<file path="src/rtl/mmio_pkg.sv">
// Shared types and constants for the MMIO bus sequencer.
package mmio_pkg;

  localparam int unsigned ADDR_W = 32;
  localparam int unsigned DATA_W = 32;
  localparam int unsigned CNT_W  = 8;

  localparam logic [ADDR_W-1:0] MMIO_BASE = 32'hFFFF_0000;

  typedef enum logic [1:0] {
    ST_IDLE = 2'd0,
    ST_BUSY = 2'd1,
    ST_RESP = 2'd2
  } state_e;

  typedef enum logic [1:0] {
    FAULT_NONE      = 2'd0,
    FAULT_UNCLAIMED = 2'd1,
    FAULT_MULTI     = 2'd2,
    FAULT_TIMEOUT   = 2'd3
  } fault_e;

  // One latched CPU access as presented on the shared bus.
  typedef struct packed {
    logic              write;
    logic [ADDR_W-1:0] addr;
    logic [DATA_W-1:0] wdata;
  } mmio_req_t;

  function automatic logic [CNT_W-1:0] sat_inc(input logic [CNT_W-1:0] v);
    return (v == '1) ? v : v + CNT_W'(1);
  endfunction

endpackage

</file>
<file path="src/rtl/mmio_bus_ctrl_if.sv">
// CPU-side handshake plus shared MMIO bus; master = sequencer, slave = CPU and peripherals.
interface mmio_bus_ctrl_if #(
  parameter int unsigned N_SLAVES = 4
) ();
  import mmio_pkg::*;

  logic                       cpu_read;
  logic                       cpu_write;
  logic [ADDR_W-1:0]          cpu_addr;
  logic [DATA_W-1:0]          cpu_wdata;
  logic                       cpu_ready;
  logic [DATA_W-1:0]          cpu_rdata;
  logic                       cpu_fault;
  logic [1:0]                 fault_cause;
  logic [ADDR_W-1:0]          fault_addr;
  logic [CNT_W-1:0]           err_count;

  logic                       mmio_read;
  logic                       mmio_write;
  logic [ADDR_W-1:0]          mmio_addr;
  logic [DATA_W-1:0]          mmio_write_data;
  logic [N_SLAVES-1:0]        slv_work;
  logic [N_SLAVES-1:0]        slv_done;
  logic [DATA_W*N_SLAVES-1:0] slv_rdata;

  modport master (
    input  cpu_read, cpu_write, cpu_addr, cpu_wdata,
    input  slv_work, slv_done, slv_rdata,
    output cpu_ready, cpu_rdata, cpu_fault, fault_cause, fault_addr, err_count,
    output mmio_read, mmio_write, mmio_addr, mmio_write_data
  );

  modport slave (
    output cpu_read, cpu_write, cpu_addr, cpu_wdata,
    output slv_work, slv_done, slv_rdata,
    input  cpu_ready, cpu_rdata, cpu_fault, fault_cause, fault_addr, err_count,
    input  mmio_read, mmio_write, mmio_addr, mmio_write_data
  );

endinterface

</file>
<file path="src/rtl/mmio_claim_check.sv">
// Classifies the slave claim vector: none, exactly one, and the index of the lowest claimant.
module mmio_claim_check #(
  parameter int unsigned N_SLAVES = 4,
  parameter int unsigned IDX_W    = 2
) (
  input  logic [N_SLAVES-1:0] work,
  output logic                one_hot,
  output logic                none,
  output logic [IDX_W-1:0]    idx
);

  always_comb begin
    none    = (work == '0);
    one_hot = !none && ((work & (work - N_SLAVES'(1))) == '0);
    idx     = '0;
    for (int i = int'(N_SLAVES) - 1; i >= 0; i--) begin
      if (work[i]) idx = IDX_W'(i);
    end
  end

endmodule

</file>
<file path="src/rtl/mmio_bus_ctrl.sv">
// Single-master MMIO sequencer: latches a CPU access, runs it on the shared bus and
// turns unclaimed, multi-claimed, illegal or hung accesses into a reported fault.
module mmio_bus_ctrl
  import mmio_pkg::*;
#(
  parameter int unsigned N_SLAVES = 4,
  parameter int unsigned TIMEOUT  = 255
) (
  input  logic            sys_clk,
  input  logic            rst_n,
  mmio_bus_ctrl_if.master bus
);

  localparam int unsigned      IDX_W      = (N_SLAVES > 1) ? $clog2(N_SLAVES) : 1;
  localparam logic [CNT_W-1:0] TIMER_LAST = CNT_W'(TIMEOUT - 1);

  state_e            state_q, state_d;
  logic [CNT_W-1:0]  timer_q, timer_d;
  logic [IDX_W-1:0]  idx_q, idx_d;
  mmio_req_t         req_q, req_d;
  logic              rd_q, rd_d, wr_q, wr_d;
  logic              ready_q, ready_d;
  logic              fault_q, fault_d;
  logic [DATA_W-1:0] rdata_q, rdata_d;
  fault_e            cause_q, cause_d;
  logic [ADDR_W-1:0] faddr_q, faddr_d;
  logic [CNT_W-1:0]  err_q, err_d;

  logic              claim_one, claim_none;
  logic [IDX_W-1:0]  claim_idx;
  logic              done_sel;
  logic [DATA_W-1:0] rdata_sel;
  logic              finish, fail;
  fault_e            fail_cause;
  logic [ADDR_W-1:0] fail_addr;

  mmio_claim_check #(
    .N_SLAVES (N_SLAVES),
    .IDX_W    (IDX_W)
  ) u_claim (
    .work    (bus.slv_work),
    .one_hot (claim_one),
    .none    (claim_none),
    .idx     (claim_idx)
  );

  // Done and read data of the slave that claimed the access; others are ignored.
  always_comb begin
    done_sel  = 1'b0;
    rdata_sel = '0;
    for (int i = 0; i < int'(N_SLAVES); i++) begin
      if (idx_q == IDX_W'(i)) begin
        done_sel  = bus.slv_done[i];
        rdata_sel = bus.slv_rdata[DATA_W*i +: DATA_W];
      end
    end
  end

  always_comb begin
    state_d    = state_q;
    timer_d    = timer_q;
    idx_d      = idx_q;
    req_d      = req_q;
    rd_d       = rd_q;
    wr_d       = wr_q;
    ready_d    = 1'b0;
    fault_d    = 1'b0;
    rdata_d    = '0;
    cause_d    = cause_q;
    faddr_d    = faddr_q;
    err_d      = err_q;
    finish     = 1'b0;
    fail       = 1'b0;
    fail_cause = FAULT_NONE;
    fail_addr  = req_q.addr;

    unique case (state_q)
      ST_IDLE: begin
        if (bus.cpu_read ^ bus.cpu_write) begin
          req_d   = '{write: bus.cpu_write, addr: bus.cpu_addr, wdata: bus.cpu_wdata};
          rd_d    = bus.cpu_read;
          wr_d    = bus.cpu_write;
          timer_d = '0;
          state_d = ST_BUSY;
        end else if (bus.cpu_read && bus.cpu_write) begin
          finish     = 1'b1;
          fail       = 1'b1;
          fail_cause = FAULT_TIMEOUT;
          fail_addr  = bus.cpu_addr;
        end
      end
      ST_BUSY: begin
        timer_d = timer_q + CNT_W'(1);
        if (timer_q == '0) idx_d = claim_idx;
        // The claim is only judged in the first cycle the strobe is visible.
        if (timer_q == '0 && claim_none) begin
          finish     = 1'b1;
          fail       = 1'b1;
          fail_cause = FAULT_UNCLAIMED;
        end else if (timer_q == '0 && !claim_one) begin
          finish     = 1'b1;
          fail       = 1'b1;
          fail_cause = FAULT_MULTI;
        end else if (timer_q != '0 && done_sel) begin
          finish  = 1'b1;
          rdata_d = req_q.write ? '0 : rdata_sel;
        end else if (timer_q == TIMER_LAST) begin
          finish     = 1'b1;
          fail       = 1'b1;
          fail_cause = FAULT_TIMEOUT;
        end
      end
      ST_RESP: state_d = ST_IDLE;
      default: state_d = ST_IDLE;
    endcase

    // Strobes drop on the same edge that enters RESP so a slave never sees a repeat request.
    if (finish) begin
      rd_d    = 1'b0;
      wr_d    = 1'b0;
      ready_d = 1'b1;
      state_d = ST_RESP;
    end
    if (fail) begin
      fault_d = 1'b1;
      cause_d = fail_cause;
      faddr_d = fail_addr;
      err_d   = sat_inc(err_q);
    end
  end

  always_ff @(posedge sys_clk) begin
    if (!rst_n) begin
      state_q <= ST_IDLE;
      timer_q <= '0;
      idx_q   <= '0;
      req_q   <= '0;
      rd_q    <= 1'b0;
      wr_q    <= 1'b0;
      ready_q <= 1'b0;
      fault_q <= 1'b0;
      rdata_q <= '0;
      cause_q <= FAULT_NONE;
      faddr_q <= '0;
      err_q   <= '0;
    end else begin
      state_q <= state_d;
      timer_q <= timer_d;
      idx_q   <= idx_d;
      req_q   <= req_d;
      rd_q    <= rd_d;
      wr_q    <= wr_d;
      ready_q <= ready_d;
      fault_q <= fault_d;
      rdata_q <= rdata_d;
      cause_q <= cause_d;
      faddr_q <= faddr_d;
      err_q   <= err_d;
    end
  end

  assign bus.cpu_ready       = ready_q;
  assign bus.cpu_rdata       = rdata_q;
  assign bus.cpu_fault       = fault_q;
  assign bus.fault_cause     = cause_q;
  assign bus.fault_addr      = faddr_q;
  assign bus.err_count       = err_q;
  assign bus.mmio_read       = rd_q;
  assign bus.mmio_write      = wr_q;
  assign bus.mmio_addr       = req_q.addr;
  assign bus.mmio_write_data = req_q.wdata;

endmodule

</file>
<file path="src/flat_wrapper.sv">
// flat-port wrapper written by rule: the top's interface ports become plain ports
module mmio_bus_ctrl_flat import mmio_pkg::*;
#(
  parameter int unsigned N_SLAVES = 4,
  parameter int unsigned TIMEOUT  = 255
)
  (sys_clk, rst_n, bus_cpu_read, bus_cpu_write, bus_cpu_addr, bus_cpu_wdata, bus_slv_work, bus_slv_done, bus_slv_rdata, bus_cpu_ready, bus_cpu_rdata, bus_cpu_fault, bus_fault_cause, bus_fault_addr, bus_err_count, bus_mmio_read, bus_mmio_write, bus_mmio_addr, bus_mmio_write_data);
  mmio_bus_ctrl_if #(.N_SLAVES(N_SLAVES)) bus_i ();
  input  logic sys_clk;
  input  logic rst_n;
  input wire logic [$bits(bus_i.cpu_read)-1:0] bus_cpu_read;
  input wire logic [$bits(bus_i.cpu_write)-1:0] bus_cpu_write;
  input wire logic [$bits(bus_i.cpu_addr)-1:0] bus_cpu_addr;
  input wire logic [$bits(bus_i.cpu_wdata)-1:0] bus_cpu_wdata;
  input wire logic [$bits(bus_i.slv_work)-1:0] bus_slv_work;
  input wire logic [$bits(bus_i.slv_done)-1:0] bus_slv_done;
  input wire logic [$bits(bus_i.slv_rdata)-1:0] bus_slv_rdata;
  output wire logic [$bits(bus_i.cpu_ready)-1:0] bus_cpu_ready;
  output wire logic [$bits(bus_i.cpu_rdata)-1:0] bus_cpu_rdata;
  output wire logic [$bits(bus_i.cpu_fault)-1:0] bus_cpu_fault;
  output wire logic [$bits(bus_i.fault_cause)-1:0] bus_fault_cause;
  output wire logic [$bits(bus_i.fault_addr)-1:0] bus_fault_addr;
  output wire logic [$bits(bus_i.err_count)-1:0] bus_err_count;
  output wire logic [$bits(bus_i.mmio_read)-1:0] bus_mmio_read;
  output wire logic [$bits(bus_i.mmio_write)-1:0] bus_mmio_write;
  output wire logic [$bits(bus_i.mmio_addr)-1:0] bus_mmio_addr;
  output wire logic [$bits(bus_i.mmio_write_data)-1:0] bus_mmio_write_data;
  assign bus_i.cpu_read = bus_cpu_read;
  assign bus_i.cpu_write = bus_cpu_write;
  assign bus_i.cpu_addr = bus_cpu_addr;
  assign bus_i.cpu_wdata = bus_cpu_wdata;
  assign bus_i.slv_work = bus_slv_work;
  assign bus_i.slv_done = bus_slv_done;
  assign bus_i.slv_rdata = bus_slv_rdata;
  assign bus_cpu_ready = bus_i.cpu_ready;
  assign bus_cpu_rdata = bus_i.cpu_rdata;
  assign bus_cpu_fault = bus_i.cpu_fault;
  assign bus_fault_cause = bus_i.fault_cause;
  assign bus_fault_addr = bus_i.fault_addr;
  assign bus_err_count = bus_i.err_count;
  assign bus_mmio_read = bus_i.mmio_read;
  assign bus_mmio_write = bus_i.mmio_write;
  assign bus_mmio_addr = bus_i.mmio_addr;
  assign bus_mmio_write_data = bus_i.mmio_write_data;
  mmio_bus_ctrl #(.N_SLAVES(N_SLAVES), .TIMEOUT(TIMEOUT)) u_core (.sys_clk(sys_clk), .rst_n(rst_n), .bus(bus_i));
endmodule
</file>
<file path="config.mk">
export PLATFORM = asap7
export DESIGN_NAME = mmio_bus_ctrl_flat
export DESIGN_NICKNAME = d
export VERILOG_FILES = /design/src/rtl/mmio_pkg.sv /design/src/rtl/mmio_bus_ctrl_if.sv /design/src/rtl/mmio_claim_check.sv /design/src/rtl/mmio_bus_ctrl.sv /design/src/flat_wrapper.sv
export SDC_FILE = /design/constraint.sdc
export NUM_CORES = 1
export LEC_CHECK = 0
export BUFFER_PORTS_ARGS = -buffer_cell BUFx2_ASAP7_75t_R
export CORE_ASPECT_RATIO = 0.8
export CORE_MARGIN = 1
export CORE_UTILIZATION = 40
export CORNER = TC
export DETAILED_ROUTE_END_ITERATION = 7
export GPL_ROUTABILITY_DRIVEN = 0
export MAX_ROUTING_LAYER = M5
export PLACE_DENSITY = 0.77
export SLEW_MARGIN = 10
export SYNTH_ARGS = -nofsm -noshare
export SYNTH_HDL_FRONTEND = slang
export SYNTH_SLANG_ARGS = --single-unit
</file>
<file path="constraint.sdc">
# times in ps, capacitances in fF
create_clock -name sys_clk -period 280 [get_ports sys_clk]
set_input_delay 56 -clock sys_clk [delete_from_list [all_inputs] [get_ports sys_clk]]
set_output_delay 56 -clock sys_clk [all_outputs]
set_load 1 [all_outputs]
</file>
==> metrics.md, run 1 <==
| Metric | Value |
|---|---|
| Final slew viol count | 0 |
| Buffers on Ports | 345 |
| Register area | 45.2 µm² |
| Clk Tree Root Cell | BUFx4 |
| Final min period | 311 ps |
| DRT antenna net count | 0 |
| Fin Setup TNS | -979 ps |
| Min setup slack post-route | -31.2 ps |
| Cell count after synthesis | 1,051 |
| Power Dens Cells | 13,400 nW/µm² |
| Critical path buffers and inverters | 2 |
| Status | complete, but fails checks |
| CP max FO | 96 |
| Failing checks | setup timing |
| Hold Vio Cnt, Final | 0 |
| CP Cell Sequence | BUFx6f, NAND2x1, OA211x2, INVx1, OA211x2 |
| LEAKAGE | 0.152 µW |
| Top cell by count, worst path | OA211x2 |
| GR M3 Demand/Resource | 16.7% |
| Global route hottest layer | M2 |
| FF+latch count, synth | 155 |
| VDD IR max | 0.00514 V |
| GR Util M4 | 4.84% |
| Total gr overflow | 0 |
| Worst-path clk slew | 17 ps |
| Maximum buffer depth of the clock tree | 2 |
| Rel. slew slack | 28.0% |
| Synth Warn # | 1 |
| Max cap viols | 0 |
| Critical Path Start Type | register |
| HPWL Detailed | 2240 µm |
| Multi-input logic area | 53.7 µm² |
| # fillers | 1,474 |
| Yosys cell types | 29 |
| Vias/cell | 6.69 |
| Share of cells above drive strength 1 | 58.1% |
| Pre-CTS WS | -19.6 ps |
| GRT Overall Usage | 12.8% |
| Die H | 17.4 µm |
| Site Rows | 56 |
| H-tree Lvls | 4 |
| Largest net degree at the start of global routing | 121 |
| Syn Area/Cell | 0.113 µm² |
| Cell Area, Synth | 119 µm² |
| IO Pins | 346 |
| Setup crit end kind | register |
| Worst slew pin tran | 230 ps |
| TritonCTS buffer count | 17 |
| Worst hold slack | 6.59 ps |
| Starting Density | 40.9% |
| Area Growth Syn to Fin | 29.7% |
| Final worst-path cycle share | 111% |
| WL final | 3150 µm |
| Die X | 21.3 µm |
| Drt wl/cell | 2.07 µm |
| DRC Markers | 0 |
| Finished Cell Area | 154 µm² |
| Worst-Skew Late Latency | 86 ps |
| Crit path kind | reg -> reg |
| Core box area | 291 µm² |
| NumNets Final | 1,599 |
| RSZ-0062 raised after global routing | true |
| CP required | 358 ps |
| Overall power | 2070 µW |
| Critical Path AT | 389 ps |
| Clk sinks | 155 |
| Placed Instance Area | 142 µm² |
| Setup violations, final | 66 |
| DIE AREA | 371 µm² |
| M2 capacity usage during global routing | 22.3% |
| Total iterations of the first detailed-routing run | 4 |
| Hold Crit Class | in -> reg |
| Max Clk Rate | 3210 MHz |
| Initial drt markers | 238 |
| N_diodes | 0 |
| Clock skew | 5.97 ps |
| Max incr delay on CP | 73 ps |
| CTS tree | done |
| DR vias | 10,167 |
| Number of global-route vias before repair | 9,399 |
| Cell family with most CP delay | flip-flops |
| Seq/Total Area, Yosys | 38.0% |
| Critical-path top delay cell | DFFHQNx2 |
| First-pass GRT wire length | 4690 µm |
| Syn Nets | 1,255 |
==> cell usage after synthesis <==
cell type | number | area share [%]
INVx1 | 221 | 8.1
OA211x2 | 168 | 16
DFFHQNx1 | 155 | 38
BUFx2 | 130 | 8.0
AO21x1 | 108 | 7.9
AND2x2 | 75 | 5.5
NAND2x1 | 40 | 2.9
OA21x2 | 37 | 3.2
OR2x2 | 36 | 2.6
AND3x1 | 15 | 1.1
NOR2x1 | 14 | 1.0
AND4x1 | 7 | 0.60
OR3x1 | 7 | 0.51
OAI21x1 | 6 | 0.59
OR4x1 | 6 | 0.51
BUFx3 | 5 | 0.37
AOI21x1 | 4 | 0.39
BUFx6f | 3 | 0.37
AND5x1 | 2 | 0.20
AO32x1 | 2 | 0.20
AOI211x1 | 2 | 0.29
AND4x2 | 1 | 0.098
AO211x2 | 1 | 0.20
INVx2 | 1 | 0.049
NAND3x1 | 1 | 0.13
NOR3x1 | 1 | 0.13
OA31x2 | 1 | 0.18
OR5x1 | 1 | 0.098
XOR2x2 | 1 | 0.13
==> cells by family (layout without fill, tap and decap cells) <==
| logic type | count (synthesis) | count (layout) | share of synthesized area, % |
|---|---|---|---|
| AO/OA/AOI/OAI | 329 | 329 | 29.4 |
| XOR/XNOR | 1 | 1 | 0.135 |
| AND/OR/NAND/NOR | 206 | 206 | 15.5 |
| flip-flops | 155 | 155 | 38.0 |
| buffers and inverters | 360 | 717 | 16.9 |
==> stage by stage <==
stage	utilization, %	std cells
2_1_floorplan	-	1051
3_3_place_gp	48.8	1413
3_5_place_dp	48.8	1413
4_1_cts	52.0	1485
5_1_grt	53.1	1520
6_report	53.1	1520
==> flip-flops by register name (all words and copies together), names as in the netlist <==
signal and count:
u_core.req_q 1, u_core.bus.mmio_addr 32, u_core.bus.cpu_ready 1, u_core.bus.mmio_read 1, u_core.bus.fault_addr 32, u_core.bus.err_count 8, u_core.bus.cpu_rdata 32, u_core.bus.cpu_fault 1
u_core.bus.fault_cause 2, u_core.bus.mmio_write_data 32, u_core.state_q 2, u_core.idx_q 2, u_core.timer_q 8, u_core.bus.mmio_write 1
==> placed cells by master (no fill, tap or decap), types with 36 or more instances in the layout <==
| cell type | n |
|---|---|
| AO21x1 | 108 |
| DFFHQNx1 | 154 |
| OR2x2 | 36 |
| INVx1 | 221 |
| NAND2x1 | 40 |
| AND2x2 | 75 |
| OA21x2 | 37 |
| OA211x2 | 168 |
| BUFx3 | 39 |
| BUFx2 | 406 |
==> area by class of cell <==
type | count | area share (%)
Timing Repair Buffer | 463 | 23.6
Sequential cell | 155 | 29.3
Clock buffer | 28 | 3.66
Inverter | 222 | 6.30
Multi-Input combinational cell | 536 | 34.8
Clock inverter | 4 | 0.246
Tap cell | 112 | 2.12
==> per-layer routing <==
| layer | vias to the layer above | wire [µm] |
|---|---|---|
| M6 | 0 | 0 |
| M4 | 261 | 377 |
| M5 | 0 | 283 |
| M7 | - | 0 |
| M3 | 743 | 1300 |
| M2 | 5105 | 1190 |
| M1 | 4058 | - |
==> what timing repair did <==
item,4_1_cts,5_1_grt
setup buffers,4,5
gates resized for setup,7,18
pin swaps,10,11
cloned,3,5
endpoints found under the hold margin,33,26
hold buffers,33,26
setup endpoints to repair,40,69
==> worst reg2reg max path, stage by stage (launching register included) <==
cell	delay, ps
DFFHQNx2	73
BUFx6f	41
NAND2x1	112
OA211x2	35
INVx1	8
OA211x2	34
==> power breakdown <==
part           switching [µW]  internal (µW)
registers                18.7            754
logic                     279            336
clock network             261            422
==> path summary, 6_finish.rpt <==
kind / from / end / slack, ps / depth (start not counted)
max reg2reg: u_core.idx_q[0] / u_core.bus.cpu_rdata[0] / -31 / 5
max: u_core.idx_q[0] / u_core.bus.cpu_rdata[0] / -31 / 5
min: bus_cpu_addr[12] / u_core.bus.mmio_addr[12] / 7 / 2
min reg2reg: u_core.bus.err_count[7] / u_core.bus.err_count[7] / 62 / 1
Note: power is estimated with default switching activity, not from simulation.
==> inputs of run 2 (changes only) <==
Settings changed: REMOVE_ABC_BUFFERS from default to 1.
==> run 2 against run 1 <==
The run still ends with setup timing unresolved. Cell area is 0.91% lower. Register-to-register slack better by 14 ps. Combinational power is 1% lower.
==> metrics.md, run 2 (same netlist as run 1, synthesis figures left out) <==
| Metric | Value |
|---|---|
| Min setup slack post-route | -17.6 ps |
| LEAKAGE | 0.148 µW |
| Final worst-path cycle share | 106% |
| Routed M2 length | 1220 µm |
| Critical-path top delay cell | DFFHQNx3 |
| Total gr overflow | 0 |
| CP max FO | 38 |
| HPWL Detailed | 2310 µm |
| Max Clk Rate | 3360 MHz |
| DRC Markers | 0 |
| WL final | 3070 µm |
| Worst-path clk slew | 16 ps |
| Buffers on Ports | 345 |
| Rel. slew slack | 45.0% |
| DR WL M4 | 462 µm |
| RSZ-0062 raised after global routing | true |
| IO Pins | 346 |
| Largest net degree at the start of global routing | 86 |
| Finished Cell Area | 153 µm² |
| Vias/cell | 6.64 |
| Starting Density | 40.9% |
| NumNets Final | 1,588 |
| Routed M3 length | 1290 µm |
| Worst r2r path cells | 7 |
| Commonest cells after routing, fill and taps aside | 398 x BUFx2, 221 x INVx1, 168 x OA211x2 |
| Site Rows | 56 |
| CP required | 350 ps |
| Setup violations, final | 56 |
| Final slew viol count | 0 |
| Worst Hold Launch | bus_cpu_addr[29] |
| Commonest non-fill, non-tap cell in the layout | BUFx2 |
| Max incr delay on CP | 73 ps |
| Failing checks | setup timing |
| WHS Endpoint | u_core.bus.mmio_addr[29] |
| Clk sinks | 155 |
| CP Cell Sequence | NAND2x1, OA211x2, OR3x1, AOI211x1, BUFx10, AND2x2, OA21x2 |
| Area Growth Syn to Fin | 28.6% |
| Number of global-route vias before repair | 9,130 |
| Flop-to-flop setup slack | -18 ps |
| GRT Overall Usage | 12.8% |
| Multi-input logic area | 53.8 µm² |
| Hold Crit Class | in -> reg |
| Register area | 45.2 µm² |
| Setup crit start | u_core.idx_q[0] |
| Die H | 17.4 µm |
| Die X | 21.3 µm |
| Status | complete, but fails checks |
| Drt wl/cell | 2.04 µm |
| Fin Setup TNS | -765 ps |
| Launching point of the worst reg2reg path | u_core.idx_q[0] |
| VDD IR max | 0.00515 V |
| Maximum buffer depth of the clock tree | 2 |
| Critical Path Start Type | register |
| Worst slew pin tran | 176 ps |
| Initial drt markers | 228 |
| # fillers | 1,442 |
| R2R Path End | u_core.bus.fault_addr[2] |
| N_diodes | 0 |
| DR vias | 10,014 |
| Clk Tree Root Cell | BUFx4 |
| Hold Path Stages | 2 |
| Critical Path AT | 368 ps |
| DRT antenna net count | 0 |
| CTS tree | done |
| DIE AREA | 371 µm² |
| Placed Instance Area | 143 µm² |
| Worst-Skew Late Latency | 86 ps |
| Power Dens Cells | 13,100 nW/µm² |
| Setup crit end kind | register |
| TritonCTS buffer count | 17 |
| Max cap viols | 0 |
| Total iterations of the first detailed-routing run | 4 |
| Share of cells above drive strength 1 | 57.8% |
| H-tree Lvls | 4 |
| Final min period | 298 ps |
| Core box area | 291 µm² |
| Fin util | 52.6% |
| First-pass GRT wire length | 4650 µm |
| Hold Vio Cnt, Final | 0 |
| Crit path kind | reg -> reg |
| Clock skew | 5.03 ps |
[run 2: changes by cell type in the layout (fill, tap and decap cells not counted), sizes merged]
cell,previous run,this run
INV,226,229
BUF,491,475
CKINVDC,0,2
[run 2: layout make-up]
cell class | count | area share [%]
Inverter | 222 | 6.36
Sequential cell | 155 | 29.6
Clock inverter | 9 | 0.849
Timing Repair Buffer | 452 | 22.9
Multi-Input combinational cell | 536 | 35.2
Tap cell | 112 | 2.14
Clock buffer | 23 | 2.93
[run 2: what timing repair did]
action                                 4_1_cts  5_1_grt
gates cloned                                 0        2
setup buffers                                2        1
pin swaps                                    4       12
endpoints found under the hold margin       25       26
setup endpoints to repair                   42       87
resized for setup                            3       11
hold buffers                                25       26
[run 2: power by group]
| part | total, µW | internal (µW) | switching [µW] |
|---|---|---|---|
| registers | 772 | 754 | 18.4 |
| logic | 606 | 330 | 276 |
| clock network | 621 | 347 | 274 |
[run 2: worst max path at each step]
stage                                            to  slack, ps  cells after the start
after floorplan             u_core.bus.err_count[5]       -509                      6
after global placement    u_core.bus.fault_addr[26]        -31                      7
after detailed placement    u_core.bus.err_count[5]        -34                      7
after CTS                  u_core.bus.fault_addr[3]        -14                      7
after global routing       u_core.bus.fault_addr[3]        -23                      7
final                      u_core.bus.fault_addr[2]        -18                      7
[run 2: per-layer routing]
metal / vias to the layer above / track usage [%] / part of all wire, %
M2: 5119 / 22.8 / 40
M6: 0 / - / 0
M4: 126 / 6.13 / 15
M3: 733 / 17.0 / 42
M1: 4036 / - / -
M7: - / - / 0
M5: 0 / 2.53 / 3.4
[run 2: stage by stage]
step | instances | hold slack (ps) | total power (µW) | setup slack (ps)
6_report | 1509 | 5.44 | 2000 | -17.6
5_1_grt | 1509 | 0.124 | 2050 | -22.7
4_1_cts | 1480 | 0.0466 | 2000 | -13.8
3_5_place_dp | 1421 | 62.4 | 1380 | -34.3
3_3_place_gp | 1421 | 62.0 | 1380 | -30.8
2_1_floorplan | 913 | 57.9 | 1180 | -509
[run 2: critical path: cells and delay by family, from the launching register on]
kind / cells / cell delay (ps)
flops: 1 / 73
compound gates: 3 / 80
buf+inv: 1 / 33
simple gates: 3 / 79
